--- config.mk ---
export PLATFORM = asap7
export DESIGN_NAME = axi_wr_arbiter
export DESIGN_NICKNAME = d
export VERILOG_FILES = /design/src/rtl/axi_wr_arbiter.sv
export SDC_FILE = /design/constraint.sdc
export NUM_CORES = 1
export LEC_CHECK = 0
export BUFFER_PORTS_ARGS = -buffer_cell BUFx2_ASAP7_75t_R
export CORE_MARGIN = 1.2
export CORE_UTILIZATION = 45
export CORNER = BC
export DETAILED_ROUTE_END_ITERATION = 7
export PLACE_DENSITY = 0.68
export SLEW_MARGIN = 10
export SYNTH_ARGS = -nofsm -noshare
export SYNTH_HDL_FRONTEND = slang
export SYNTH_SLANG_ARGS = --single-unit
--- constraint.sdc ---
# times in ps, capacitances in fF
create_clock -name clk_i -period 340 [get_ports clk_i]
set_clock_uncertainty 5 [all_clocks]
set_input_delay 17 -clock clk_i [delete_from_list [all_inputs] [get_ports clk_i]]
set_output_delay 17 -clock clk_i [all_outputs]
set_load 0.5 [all_outputs]
--- src/rtl/axi_wr_arbiter.sv ---
// AXI write-channel arbiter: round-robin grants among NUM_MST masters for one
// AW/W burst at a time and routes each B response back to the master that
// issued the matching AW. The routing order is kept in a small FIFO.
module axi_wr_arbiter #(
    parameter int NUM_MST         = 4,
    parameter int MAX_OUTSTANDING = 8,
    localparam int IDX_W          = ($clog2(NUM_MST) > 1) ? $clog2(NUM_MST) : 1,
    localparam int CNT_W          = $clog2(MAX_OUTSTANDING) + 1
) (
    input  logic               clk_i,
    input  logic               rst_ni,
    input  logic [NUM_MST-1:0] mst_aw_valid_i,
    output logic [NUM_MST-1:0] mst_aw_ready_o,
    input  logic [NUM_MST-1:0] mst_w_valid_i,
    input  logic [NUM_MST-1:0] mst_w_last_i,
    output logic [NUM_MST-1:0] mst_w_ready_o,
    output logic [NUM_MST-1:0] mst_b_valid_o,
    input  logic [NUM_MST-1:0] mst_b_ready_i,
    output logic               slv_aw_valid_o,
    input  logic               slv_aw_ready_i,
    output logic               slv_w_valid_o,
    input  logic               slv_w_ready_i,
    input  logic               slv_b_valid_i,
    output logic               slv_b_ready_o,
    output logic [IDX_W-1:0]   aw_sel_o,
    output logic [IDX_W-1:0]   w_sel_o,
    output logic [CNT_W-1:0]   outstanding_o
);

    localparam int PTR_W = $clog2(MAX_OUTSTANDING);
    localparam int SUM_W = IDX_W + 1;

    typedef enum logic [1:0] {
        IDLE = 2'd0,
        ADDR = 2'd1,
        DATA = 2'd2
    } state_t;

    state_t           state;
    logic [IDX_W-1:0] grant;
    logic [IDX_W-1:0] rr_ptr;
    logic [IDX_W-1:0] next_grant;
    logic             req_any;
    logic [SUM_W-1:0] scan_sum;
    logic [IDX_W-1:0] scan_idx;

    logic [IDX_W-1:0] route_mem [MAX_OUTSTANDING];
    logic [PTR_W-1:0] wr_ptr;
    logic [PTR_W-1:0] rd_ptr;
    logic [CNT_W-1:0] count;
    logic [IDX_W-1:0] head;
    logic             fifo_full;
    logic             fifo_empty;
    logic             push;
    logic             pop;
    logic             aw_hs;
    logic             w_hs;

    assign fifo_full  = (count == CNT_W'(MAX_OUTSTANDING));
    assign fifo_empty = (count == '0);
    assign head       = route_mem[rd_ptr];

    assign aw_hs = slv_aw_valid_o & slv_aw_ready_i;
    assign w_hs  = slv_w_valid_o & slv_w_ready_i;
    assign push  = aw_hs;
    assign pop   = slv_b_valid_i & slv_b_ready_o;

    // Round-robin pick: scan downward from the farthest offset so the requester
    // closest to rr_ptr (in wrapping order) is the last one written and wins.
    always_comb begin
        next_grant = rr_ptr;
        req_any    = 1'b0;
        scan_sum   = '0;
        scan_idx   = '0;
        for (int i = NUM_MST - 1; i >= 0; i--) begin
            scan_sum = {1'b0, rr_ptr} + SUM_W'(i);
            if (scan_sum >= SUM_W'(NUM_MST)) begin
                scan_sum = scan_sum - SUM_W'(NUM_MST);
            end
            scan_idx = scan_sum[IDX_W-1:0];
            if (mst_aw_valid_i[scan_idx]) begin
                next_grant = scan_idx;
                req_any    = 1'b1;
            end
        end
    end

    // Burst sequencer: grant in IDLE, forward AW in ADDR, forward W until WLAST.
    always_ff @(posedge clk_i) begin
        if (!rst_ni) begin
            state  <= IDLE;
            grant  <= '0;
            rr_ptr <= '0;
        end else begin
            case (state)
                IDLE: begin
                    if (req_any && !fifo_full) begin
                        grant <= next_grant;
                        state <= ADDR;
                    end
                end
                ADDR: begin
                    if (aw_hs) begin
                        state <= DATA;
                    end
                end
                DATA: begin
                    if (w_hs && mst_w_last_i[grant]) begin
                        state  <= IDLE;
                        rr_ptr <= (grant == IDX_W'(NUM_MST - 1)) ? '0 : grant + 1'b1;
                    end
                end
                default: state <= IDLE;
            endcase
        end
    end

    // Handshake steering; everything is forced low while reset is asserted so
    // stale FIFO or FSM contents cannot leak out before the first reset edge.
    always_comb begin
        mst_aw_ready_o = '0;
        mst_w_ready_o  = '0;
        mst_b_valid_o  = '0;
        slv_aw_valid_o = 1'b0;
        slv_w_valid_o  = 1'b0;
        slv_b_ready_o  = 1'b0;
        if (rst_ni) begin
            case (state)
                ADDR: begin
                    slv_aw_valid_o        = mst_aw_valid_i[grant];
                    mst_aw_ready_o[grant] = slv_aw_ready_i;
                end
                DATA: begin
                    slv_w_valid_o        = mst_w_valid_i[grant];
                    mst_w_ready_o[grant] = slv_w_ready_i;
                end
                default: ;
            endcase
            if (!fifo_empty) begin
                mst_b_valid_o[head] = slv_b_valid_i;
                slv_b_ready_o       = mst_b_ready_i[head];
            end
        end
    end

    assign aw_sel_o      = rst_ni ? grant : '0;
    assign w_sel_o       = rst_ni ? grant : '0;
    assign outstanding_o = rst_ni ? count : '0;

    // B-route FIFO pointers and occupancy; a push and pop together leave count alone.
    always_ff @(posedge clk_i) begin
        if (!rst_ni) begin
            wr_ptr <= '0;
            rd_ptr <= '0;
            count  <= '0;
        end else begin
            if (push) begin
                wr_ptr <= wr_ptr + 1'b1;
            end
            if (pop) begin
                rd_ptr <= rd_ptr + 1'b1;
            end
            case ({push, pop})
                2'b10:   count <= count + 1'b1;
                2'b01:   count <= count - 1'b1;
                default: count <= count;
            endcase
        end
    end

    // B-route storage: remembers which master owns each accepted AW.
    always_ff @(posedge clk_i) begin
        if (push) begin
            route_mem[wr_ptr] <= grant;
        end
    end

endmodule

======== After elaboration in Yosys (flattened, before gate mapping) ========
Memories as Yosys holds them, arrays and structs flattened. A register that Yosys moved wholly into a read port is not among the register bits.
Cells that the tools add are included.
cells by class
  add/sub/neg operators ................... 12
  $mul .................................... 0
  divide/modulo/power cells ............... 0
  $lt $le $gt $ge ......................... 12
  equal/unequal tests ..................... 9
  shift-type cells ........................ 0
  muxes and demuxes ....................... 56
  bitwise operators ....................... 6
  reduce and logical (&&, ||, !) cells .... 11
operators by type and width
  kind                                                                    number
  4-bit two-way mux                                                       7
  2-bit two-way mux                                                       13
  1-bit two-way mux                                                       22
  2-bit by 3-bit < comparator with 1-bit output (second input constant)   6
  1-bit binary-select mux with 2-bit select                               8
  4-bit bitwise AND                                                       3
  3-bit >= comparator (second input constant)                             3
  4-bit one-hot mux with 2 select lines                                   1
  2-bit by 1-bit subtractor with 2-bit output (second input constant)     4
  2-bit by 2-bit adder with 3-bit output (second input constant)          2
  3-bit by 1-bit adder with 3-bit output (second input constant)          2
  2-bit equality test (second input constant)                             3
  3-bit two-way mux                                                       2
  2-bit inequality test (second input constant)                           3
  2-bit one-hot mux with 3 select lines                                   1
  4-bit by 1-bit adder with 4-bit output (second input constant)          1
  1-bit demux with 2-bit select                                           2
  2-bit by 1-bit equality test with 1-bit output (second input constant)  2
  4-bit equality test (second input constant)                             1
  2-bit by 1-bit >= comparator with 1-bit output (second input constant)  2
  1-bit logical AND                                                       4
  4-bit logical NOT                                                       1
  2-bit AND reduction                                                     2
  4-bit by 1-bit subtractor with 4-bit output (second input constant)     1
  other kinds (8)                                                         10
word-level totals
  register bits after elaboration ......... 16
  bits in latches ......................... 0
  memory bits (writable) .................. 16
  memory bits (read-only) ................. 0
  memories kept ........................... 1
memory list
  name       words  width  rd ports  clocked after memory_dff  write ports  RTL line  source
  route_mem  8      2      1         1                         1            47        logic [IDX_W-1:0] route_mem [MAX_OUTSTANDING];

======== Depth between registers and ports, before layout ========
Gate-level depths: netlist of run 1.
  depth in word-level cells ............... 12
  depth in mapped cells ................... 15

======== Worst setup path after synthesis of run 1 ========
OpenSTA, ideal clock, no wires.
  kind .................................... register -> register
  start point ............................. register with a tool-made name
  end point ............................... register count[2]
  library setup time ...................... 15.0 ps
  arrival ................................. 282.5 ps
  required time ........................... 320.0 ps
  path slack .............................. 37.4 ps
  stages on the path, launching flop included .. 16
  buffers on the path ..................... 3
  period minus slack after synthesis ...... 302.6 ps
  cells stage by stage .................... DFFHQNx1 > BUFx6f > BUFx12f > NAND2x1 > OA211x2 > OR3x1 > AND3x1 > OA211x2 > BUFx6f > OAI21x1 > INVx1 > FAx1 > AND2x2 > OAI21x1 > NAND2x1 > AO21x2
RTL lines
  what                  RTL line  source
  to (signal assigned)  164       2'b10: count <= count + 1'b1;
  to (signal assigned)  165       2'b01: count <= count - 1'b1;
  to (signal assigned)  166       default: count <= count;
  to (decl)             50        logic [CNT_W-1:0] count;

==> metrics.md, run 1 <==
| Metric | Value |
|---|---|
| RSZ-0062 raised after global routing | `no` |
| Syn Area/Cell | `0.117 sq um` |
| Max-cap violation count | `0` |
| Detailed placer's ending HPWL | `456 microns` |
| Final Cycle Share | `91.2%` |
| CP Class | `reg2reg` |
| Largest area contributor in the netlist | `DFFHQNx1` |
| Vias per cell | `6.38` |
| Worst-path clk slew | `23 ps` |
| Layout area overhead | `14.1%` |
| Share of the synthesized area in the top cell type | `31.8%` |
| FMAX | `3220 MHz` |
| Global-route wire length before repair | `982 microns` |
| DR vias | `2,380` |
| Most frequent cells after synthesis | `INVx1 (37), DFFHQNx1 (35), NAND2x1 (29)` |
| Leak pwr | `24.7 nW` |
| Largest net degree at the start of global routing | `24` |
| Element type at the critical path start | `register` |
| DRC | `0` |
| DR pass1 iterations | `2` |
| Die area | `118 sq um` |
| Final GP Congestion | `0.519` |
| PD cells | `16,300 nW/um^2` |
| Crit path max fanout | `16` |
| Initial DRC Count | `83` |
| CP required | `366 ps` |
| Slew Limit Fails | `0` |
| Seq/Total Area, Yosys | `31.8%` |
| Final WL | `589 microns` |
| # H-tree levels | `2` |
| Synth Net Count | `295` |
| Setup bufs post-CTS | `0` |
| Cell count after synthesis | `273` |
| Multi-input logic area | `18.8 sq um` |
| DRT antenna net count | `0` |
| Setup TNS Final | `0 ps` |
| Hold slack | `5.74 ps` |
| Synth async-reset ratio | `0%` |
| Core Rows | `30` |
| Quantity of I/O buffers inserted on ports | `43` |
| Clk buf depth | `2` |
| Minimum clock period | `310 ps` |
| Total GRT Usage | `6.14%` |
| Clock root buffer | `BUFx2` |
| Finished Layout Cells | `373` |
| Worst reg-to-reg setup slack | `30 ps` |
| Ys Warns | `1` |
| CTS tree | `done` |
| ANT cells | `0` |
| Die outline width | `10.8 microns` |
| Placed Cells | `366` |
| Number of global-route vias before repair | `2,288` |
| Post-synthesis register bit count | `35` |
| Synth top area cells | `DFFHQNx1 (32%), OA211x2 (8.0%), NAND2x1 (7.9%)` |
| Filler instances | `394` |
| Tightest Pin Transition | `69.2 ps` |
| Slew headroom | `78.4%` |
| CTS buffer count | `5` |
| Setup violators final | `0` |
| Top-count cell post-synth | `INVx1` |
| Clk sinks | `35` |
| Wirelength per Cell | `1.58 microns` |
| Post-CTS Hold Buffers | `0` |
| Grt ovf | `0` |
| VDD IR max | `0.00402 V` |
| Hold Startpoint | `rst_ni` |
| Initial Utilization | `47.3%` |
| Layout Nets | `335` |
| Post-CTS Resized | `0` |
| Core area | `67.8 sq um` |
| Worst hold path type | `in2reg` |
| Crit end category | `register` |
| Main synth FF type | `DFFHQNx1` |
| Die height | `10.8 microns` |
| CP Data Arrival Time | `336 ps` |
| Share of cells above drive strength 1 | `42.2%` |
| Worst-skew pair later-pin latency | `38 ps` |
| Unique masters post-synth | `30` |
| Total power draw | `0.598 mW` |
| Final hold viol count | `0` |
| FF/Latch Area | `10.2 sq um` |
| Status | `complete, no violations` |
| Synth Cell Area | `32.1 sq um` |
| I/O pin count | `44` |
registers in the layout, summed over array words and instances, names as in the netlist, named ones only:
register   cells
rr_ptr         2
grant          2
rd_ptr         3
state          2
count          4
route_mem     16
wr_ptr         3
per-layer routing:
metal  track usage [%]  routed length (microns)
M3                11.8                      270
M4                2.99                       54
M2                13.5                      247
M5                1.62                       17
M7                   0                        0
M6                   0                        0
path summary, 6_finish.rpt:
check	endpoint	depth (start not counted)
max	count[2]$_SDFFE_PN0P_	13
min	wr_ptr[2]$_SDFFE_PN0P_	2
max reg2reg	count[2]$_SDFFE_PN0P_	13
min reg2reg	route_mem[2][0]$_DFFE_PP_	1
cell usage in the layout (no fill, tap or decap), types with 4 or more instances in the layout:
cell type and n:
NAND2x1 29, OAI21x1 6, INVx1 37, OA21x2 23
NOR2x1 13, OA211x2 22, AO21x2 4, OR4x1 4
OR3x1 17, AOI21x1 8, AND3x1 19, BUFx2 48
BUFx3 4, AND2x2 19, DFFHQNx1 35
kinds of logic after synthesis:
| group | Yosys count | share of synthesized area (%) |
|---|---|---|
| xor+xnor | 4 | 2.05 |
| compound gates | 70 | 24.1 |
| simple gates | 111 | 31.7 |
| fa+ha+maj | 1 | 0.636 |
| buf+inv | 52 | 9.68 |
| flops | 35 | 31.8 |
final cells by class:
| class | count | area share (%) |
|---|---|---|
| clock buffers | 7 | 1.95 |
| well taps | 60 | 4.78 |
| multi-input cells | 186 | 51.3 |
| repair buffers | 47 | 9.52 |
| flip-flops and latches | 35 | 27.9 |
| inverters | 38 | 4.58 |
critical path: stages (launching register included):
cell	delay (ps)
DFFHQNx1	39
BUFx3	25
NAND2x1	8
OA211x2	26
AO21x2	24
OR3x1	24
OA211x2	37
OAI21x1	23
INVx1	14
FAx1	21
AND2x2	19
OAI21x1	10
NAND2x1	11
AO21x2	16
metrics by stage:
stage / utilization (%) / area [sq um] / setup slack, ps
5_1_grt: 54.0 / 36.6 / 18.5
6_report: 54.0 / 36.6 / 29.9
4_1_cts: 54.0 / 36.6 / 30.6
2_1_floorplan: - / 32.1 / 37.4
3_5_place_dp: 52.9 / 35.9 / 27.0
3_3_place_gp: 52.9 / 35.9 / 32.0
power by group:
group / leakage (nW) / total (mW) / switching (mW) / internal (mW)
registers: 5.30 / 0.220 / 0.0205 / 0.200
clock network: 0.533 / 0.0977 / 0.0510 / 0.0467
logic: 18.9 / 0.280 / 0.142 / 0.138
Note: power is estimated with default switching activity, not from simulation.
==> run 2: changes to the inputs <==
--- a/config.mk
+++ b/config.mk
@@ -10,7 +10,7 @@
 export CORE_UTILIZATION = 45
 export CORNER = BC
 export DETAILED_ROUTE_END_ITERATION = 7
-export PLACE_DENSITY = 0.68
+export PLACE_DENSITY = 0.7
 export SLEW_MARGIN = 10
 export SYNTH_ARGS = -nofsm -noshare
 export SYNTH_HDL_FRONTEND = slang
==> constraint.sdc (replaced) <==
# times in ps, capacitances in fF
create_clock -name clk_i -period 250 [get_ports clk_i]
set_clock_uncertainty 5 [all_clocks]
set_input_delay 12.5 -clock clk_i [delete_from_list [all_inputs] [get_ports clk_i]]
set_output_delay 12.5 -clock clk_i [all_outputs]
set_load 0.5 [all_outputs]
==> metrics.md, run 2 (same netlist as run 1, synthesis figures left out) <==
| Metric | Value |
|---|---|
| Crit path max-delay family | `compound AO/OA/AOI/OAI gates` |
| Post-Place Cell Area | `38.4 sq um` |
| Core area | `67.8 sq um` |
| Slew headroom | `81.2%` |
| CP Data Arrival Time | `307 ps` |
| Final worst slack | `-29.3 ps` |
| CTS tree | `done` |
| Core Rows | `30` |
| Crit end category | `register` |
| # H-tree levels | `2` |
| DR pass1 iterations | `2` |
| Grt M4 use | `2.73%` |
| Number of global-route vias before repair | `2,358` |
| Filler instances | `391` |
| Final instance area | `39.9 sq um` |
| Final GP Congestion | `0.533` |
| Initial Utilization | `47.3%` |
| Hold path endpoint | `count[3]$_SDFFE_PN0P_` |
| Worst-skew pair later-pin latency | `40 ps` |
| Grt ovf | `0` |
| Setup violators final | `14` |
| CTS buffer count | `5` |
| I/O pin count | `44` |
| DRC | `0` |
| Hold slack | `0.833 ps` |
| Layout area overhead | `24.5%` |
| RSZ-0062 raised after global routing | `yes` |
| DR vias | `2,529` |
| Quantity of I/O buffers inserted on ports | `43` |
| Max-cap violation count | `0` |
| Crit-path slowest cell | `DFFHQNx1` |
| Largest registers | `route_mem (16), count (4)` |
| Status | `complete, but fails checks` |
| Leak pwr | `28.8 nW` |
| M3 capacity usage during global routing | `12.9%` |
| Post-layout util | `58.9%` |
| R2r worst-path depth | `13` |
| Detailed placer's ending HPWL | `496 microns` |
| Initial DRC Count | `55` |
| Clk sinks | `35` |
| Hold path depth | `3` |
| Share of cells above drive strength 1 | `48.1%` |
| Most Crowded Layer GR | `M2` |
| M2 Use GR | `14.1%` |
| Die area | `118 sq um` |
| Global-route wire length before repair | `1030 microns` |
| Failing checks | `negative setup slack` |
| Largest net degree at the start of global routing | `19` |
| CP max stage delay | `46 ps` |
| Worst-path clk slew | `29 ps` |
| Vias per cell | `6.21` |
| Clk buf depth | `2` |
| Tightest Pin Transition | `60.2 ps` |
| Setup TNS Final | `-190 ps` |
| Hold Startpoint | `rst_ni` |
| CP required | `277 ps` |
| Final Cycle Share | `112%` |
| Commonest non-fill, non-tap cell in the layout | `BUFx2` |
| ANT cells | `0` |
| Total GRT Usage | `6.52%` |
| Minimum clock period | `279 ps` |
| Largest Register | `route_mem` |
| Element type at the critical path start | `register` |
| Die height | `10.8 microns` |
| Most frequent cells in the layout | `BUFx2 (49), INVx1 (37), DFFHQNx1 (35), BUFx3 (34), NAND2x1 (28)` |
| FMAX | `3580 MHz` |
| CP Class | `reg2reg` |
| Reg2reg end | `count[2]$_SDFFE_PN0P_` |
| VDD IR max | `0.00593 V` |
| Max FFs per register | `16` |
| Die outline width | `10.8 microns` |
| DRT antenna net count | `0` |
| Worst reg-to-reg setup slack | `-29 ps` |
| Wirelength per Cell | `1.55 microns` |
| Layout Nets | `368` |
| Slew Limit Fails | `0` |
| PD cells | `23,000 nW/um^2` |
| Total power draw | `0.917 mW` |
| Clock root buffer | `BUFx2` |
| Worst Path Buf+Inv | `2` |
| Final WL | `629 microns` |
| Final hold viol count | `0` |
| CP cell instances | `BUFx6f, NAND2x1, OA211x2, AO21x2, OR3x1, OA211x2, OAI21x1, INVx1, FAx1, AND2x2, OAI21x1, NAND2x1, AO21x2` |
| Worst hold path type | `in2reg` |
| Crit path max fanout | `8` |
==> run 2: cell count changes in the layout (fill, tap and decap cells not counted), sizes merged <==
cell / before / now
INV: 38 / 40
BUF: 54 / 86
==> run 2: report_power, final <==
part / switching [mW] / internal [mW]
Sequential: 0.0250 / 0.272
Clock: 0.0858 / 0.0875
Combinational: 0.209 / 0.237
==> run 2: area by class of cell <==
cell class	count	area, sq um	area share, %
repair buffers	80	6.47	16.2
multi-input cells	186	18.8	47.1
flip-flops and latches	35	10.2	25.6
well taps	60	1.75	4.38
clock buffers	6	0.802	2.01
clock inverters	2	0.204	0.511
inverters	38	1.68	4.20
==> run 2: what timing repair did <==
item	in CTS	in global routing
resized for setup	0	4
setup buffers	1	2
pin swaps	0	5
hold endpoints to repair	1	0
cloned	0	1
endpoints found under the setup margin	11	15
hold buffers	1	0
==> run 2: worst register-to-register path, stage by stage (launching register included) <==
cell and delay (ps):
DFFHQNx1 46, BUFx6f 20, NAND2x1 8, OA211x2 25
AO21x2 20, OR3x1 23, OA211x2 29, OAI21x1 12
INVx1 10, FAx1 20, AND2x2 19, OAI21x1 10
NAND2x1 11, AO21x2 16
==> run 2: stage by stage <==
stage / setup WS (ps) / cells
after global placement: -23.4 / 394
final: -29.3 / 407
after CTS: -28.8 / 404
after floorplan: -51.0 / 273
after global routing: -38.3 / 407
after detailed placement: -28.0 / 394
==> run 2: how the worst max path moves through the flow <==
stage | startpoint | endpoint | slack (ps) | depth (start not counted)
floorplan | register | count[2]$_SDFFE_PN0P_ | -51 | 15
global placement | register | count[2]$_SDFFE_PN0P_ | -23 | 13
detailed placement | register | count[2]$_SDFFE_PN0P_ | -28 | 13
CTS | register | count[2]$_SDFFE_PN0P_ | -29 | 13
global route | register | count[2]$_SDFFE_PN0P_ | -38 | 13
finish | register | count[2]$_SDFFE_PN0P_ | -29 | 13
==> run 2: per-layer routing <==
| layer | vias to the layer above | share of wire, % | routed length (microns) |
|---|---|---|---|
| M1 | 1058 | - | - |
| M3 | 102 | 48 | 302 |
| M2 | 1350 | 40 | 253 |
| M5 | 0 | 2.9 | 18 |
| M4 | 19 | 8.7 | 55 |
| M6 | 0 | 0 | 0 |
| M7 | - | 0 | 0 |
==> run 3: changes to the inputs <==
--- a/config.mk
+++ b/config.mk
@@ -6,11 +6,13 @@
 export NUM_CORES = 1
 export LEC_CHECK = 0
 export BUFFER_PORTS_ARGS = -buffer_cell BUFx2_ASAP7_75t_R
+export CORE_ASPECT_RATIO = 0.7
 export CORE_MARGIN = 1.2
-export CORE_UTILIZATION = 45
+export CORE_UTILIZATION = 50
 export CORNER = BC
 export DETAILED_ROUTE_END_ITERATION = 7
-export PLACE_DENSITY = 0.7
+export GPL_ROUTABILITY_DRIVEN = 0
+export PLACE_DENSITY = 0.77
 export SLEW_MARGIN = 10
 export SYNTH_ARGS = -nofsm -noshare
 export SYNTH_HDL_FRONTEND = slang
==> metrics.md, run 3 (same netlist as run 1, synthesis figures left out) <==
| Metric | Value |
|---|---|
| Reg power frac | `29.8%` |
| Final instance area | `40.3 sq um` |
| Worst-skew pair later-pin latency | `39 ps` |
| CTS buffer count | `5` |
| Die height | `9.10 microns` |
| Element type at the critical path start | `register` |
| CTS tree | `done` |
| Initial Utilization | `52.1%` |
| Layout Nets | `368` |
| DRC | `0` |
| FMAX | `3570 MHz` |
| Total GRT Usage | `7.34%` |
| Tightest Pin Transition | `61.3 ps` |
| Post-CTS Hold Buffers | `0` |
| M2 WL | `280 microns` |
| Core Rows | `24` |
| Worst hold path type | `in2reg` |
| Vias per cell | `6.48` |
| Finished Layout Cells | `395` |
| Commonest non-fill, non-tap cell in the layout | `BUFx2` |
| Leak pwr | `29.7 nW` |
| I/O pin count | `44` |
| VDD IR max | `0.00833 V` |
| PD cells | `24,800 nW/um^2` |
| Status | `complete, but fails checks` |
| Post-Place Cell Area | `38.0 sq um` |
| Wirelength per Cell | `1.65 microns` |
| Largest net degree at the start of global routing | `18` |
| Largest Register | `route_mem` |
| CP Class | `reg2reg` |
| # H-tree levels | `2` |
| DR vias | `2,561` |
| NetSw | `0.320 mW` |
| Setup violators final | `14` |
| Grt ovf | `0` |
| Grt M4 use | `3.56%` |
| Layout area overhead | `25.7%` |
| Worst Setup EP | `count[2]$_SDFFE_PN0P_` |
| Die area | `109 sq um` |
| Minimum clock period | `280 ps` |
| R2r worst-path depth | `12` |
| Die outline width | `12.0 microns` |
| Initial DRC Count | `38` |
| Max-cap violation count | `0` |
| Share of cells above drive strength 1 | `49.0%` |
| DR pass1 iterations | `3` |
| Core area | `61.6 sq um` |
| Setup TNS Final | `-175 ps` |
| Worst reg-to-reg setup slack | `-30 ps` |
| Final Cycle Share | `112%` |
| Most Crowded Layer GR | `M2` |
| Slew Limit Fails | `0` |
| Crit end category | `register` |
| Final WL | `650 microns` |
| Net Sw Frac | `32.0%` |
| DRT antenna net count | `0` |
| Part of the power in the clock network | `24.1%` |
| Final hold viol count | `0` |
| Pre-CTS worst setup slack | `-32.9 ps` |
| Detailed placer's ending HPWL | `495 microns` |
| Max FFs per register | `16` |
| Worst-path clk slew | `26 ps` |
| M3 WL | `280 microns` |
| Slew headroom | `80.8%` |
| Reg2reg end | `count[2]$_SDFFE_PN0P_` |
| Global-route wire length before repair | `1030 microns` |
| Failing checks | `negative setup slack` |
| WL M4 | `68 microns` |
| Pint | `0.679 mW` |
| Clock root buffer | `BUFx2` |
| Placed Cells | `381` |
| RSZ-0062 raised after global routing | `yes` |
| Final worst slack | `-29.7 ps` |
| ANT cells | `0` |
| Largest registers | `route_mem (16), count (4)` |
| CP required | `277 ps` |
| Quantity of I/O buffers inserted on ports | `43` |
| CP Data Arrival Time | `307 ps` |
| Clk sinks | `35` |
| Combinational group share of total power | `46.1%` |
| M2 Use GR | `17.2%` |
| Crit path max fanout | `5` |
| Most frequent cells in the layout | `BUFx2 (48), INVx1 (36), DFFHQNx1 (35), BUFx3 (33), NAND2x1 (28)` |
| Clk buf depth | `2` |
| Number of global-route vias before repair | `2,260` |
| M3 capacity usage during global routing | `12.8%` |
-- run 3: cell count changes in the layout (fill, tap and decap cells not counted), sizes merged --
| cell | change |
|---|---|
| BUF | +2 |
| INV | -2 |
-- run 3: per-layer routing --
metal | part of all wire [%] | vias up
M1 | - | 1058
M2 | 43 | 1353
M3 | 43 | 133
M4 | 10 | 17
M5 | 3.1 | 0
M6 | 0 | 0
M7 | 0 | -
-- run 3: worst min path at each step --
| stage | startpoint | endpoint | slack, ps | depth (start not counted) |
|---|---|---|---|---|
| after global placement | rd_ptr[2]$_SDFFE_PN0P_ | rd_ptr[2]$_SDFFE_PN0P_ | 41 | 2 |
| after global routing | rst_ni | count[1]$_SDFFE_PN0P_ | 2 | 3 |
| final | rst_ni | count[1]$_SDFFE_PN0P_ | 3 | 3 |
| after detailed placement | rd_ptr[2]$_SDFFE_PN0P_ | rd_ptr[2]$_SDFFE_PN0P_ | 41 | 2 |
| after CTS | rst_ni | count[1]$_SDFFE_PN0P_ | 4 | 3 |
| after floorplan | rst_ni | wr_ptr[2]$_SDFFE_PN0P_ | 26 | 2 |
-- run 3: repair_timing --
item | 4_1_cts | 5_1_grt
gates resized for setup | 2 | 8
gates cloned | 1 | 0
setup buffers | 3 | 2
setup endpoints to repair | 11 | 15
pin swaps | 0 | 11
-- run 3: critical path, cell delays in order (launching register included) --
cell and delay [ps]:
DFFHQNx1 51, AND2x2 21, OA211x2 26, AO21x2 22, OR3x1 23, OA211x2 29, OAI21x1 14, INVx2 8
FAx1 19, AND2x2 19, OAI21x1 10, NAND2x1 10, AO21x2 16
-- run 3: power by group through the flow --
stage / sequential, mW / combinational [mW] / clock, mW
after floorplan: 0.303 / 0.338 / 0
after global placement: 0.307 / 0.427 / 0
after detailed placement: 0.307 / 0.429 / 0
after CTS: 0.298 / 0.448 / 0.241
after global routing: 0.300 / 0.481 / 0.249
final: 0.298 / 0.460 / 0.240
-- run 3: metrics by stage --
stage / power (mW) / utilization (%) / hold WS, ps
detailed placement: 0.736 / 61.6 / 41.2
CTS: 0.987 / 64.7 / 3.56
global route: 1.03 / 65.5 / 2.27
finish: 0.998 / 65.5 / 3.40
global placement: 0.733 / 61.6 / 41.1
floorplan: 0.641 / - / 25.9
-- run 3: layout make-up --
| type | count | area, sq um |
|---|---|---|
| inverter | 38 | 1.69 |
| timing repair buffer | 80 | 6.60 |
| fill | 320 | 21.3 |
| sequential | 35 | 10.2 |
| multi-input combinational | 186 | 18.9 |
| clock buffer | 8 | 1.47 |
| tap | 48 | 1.40 |
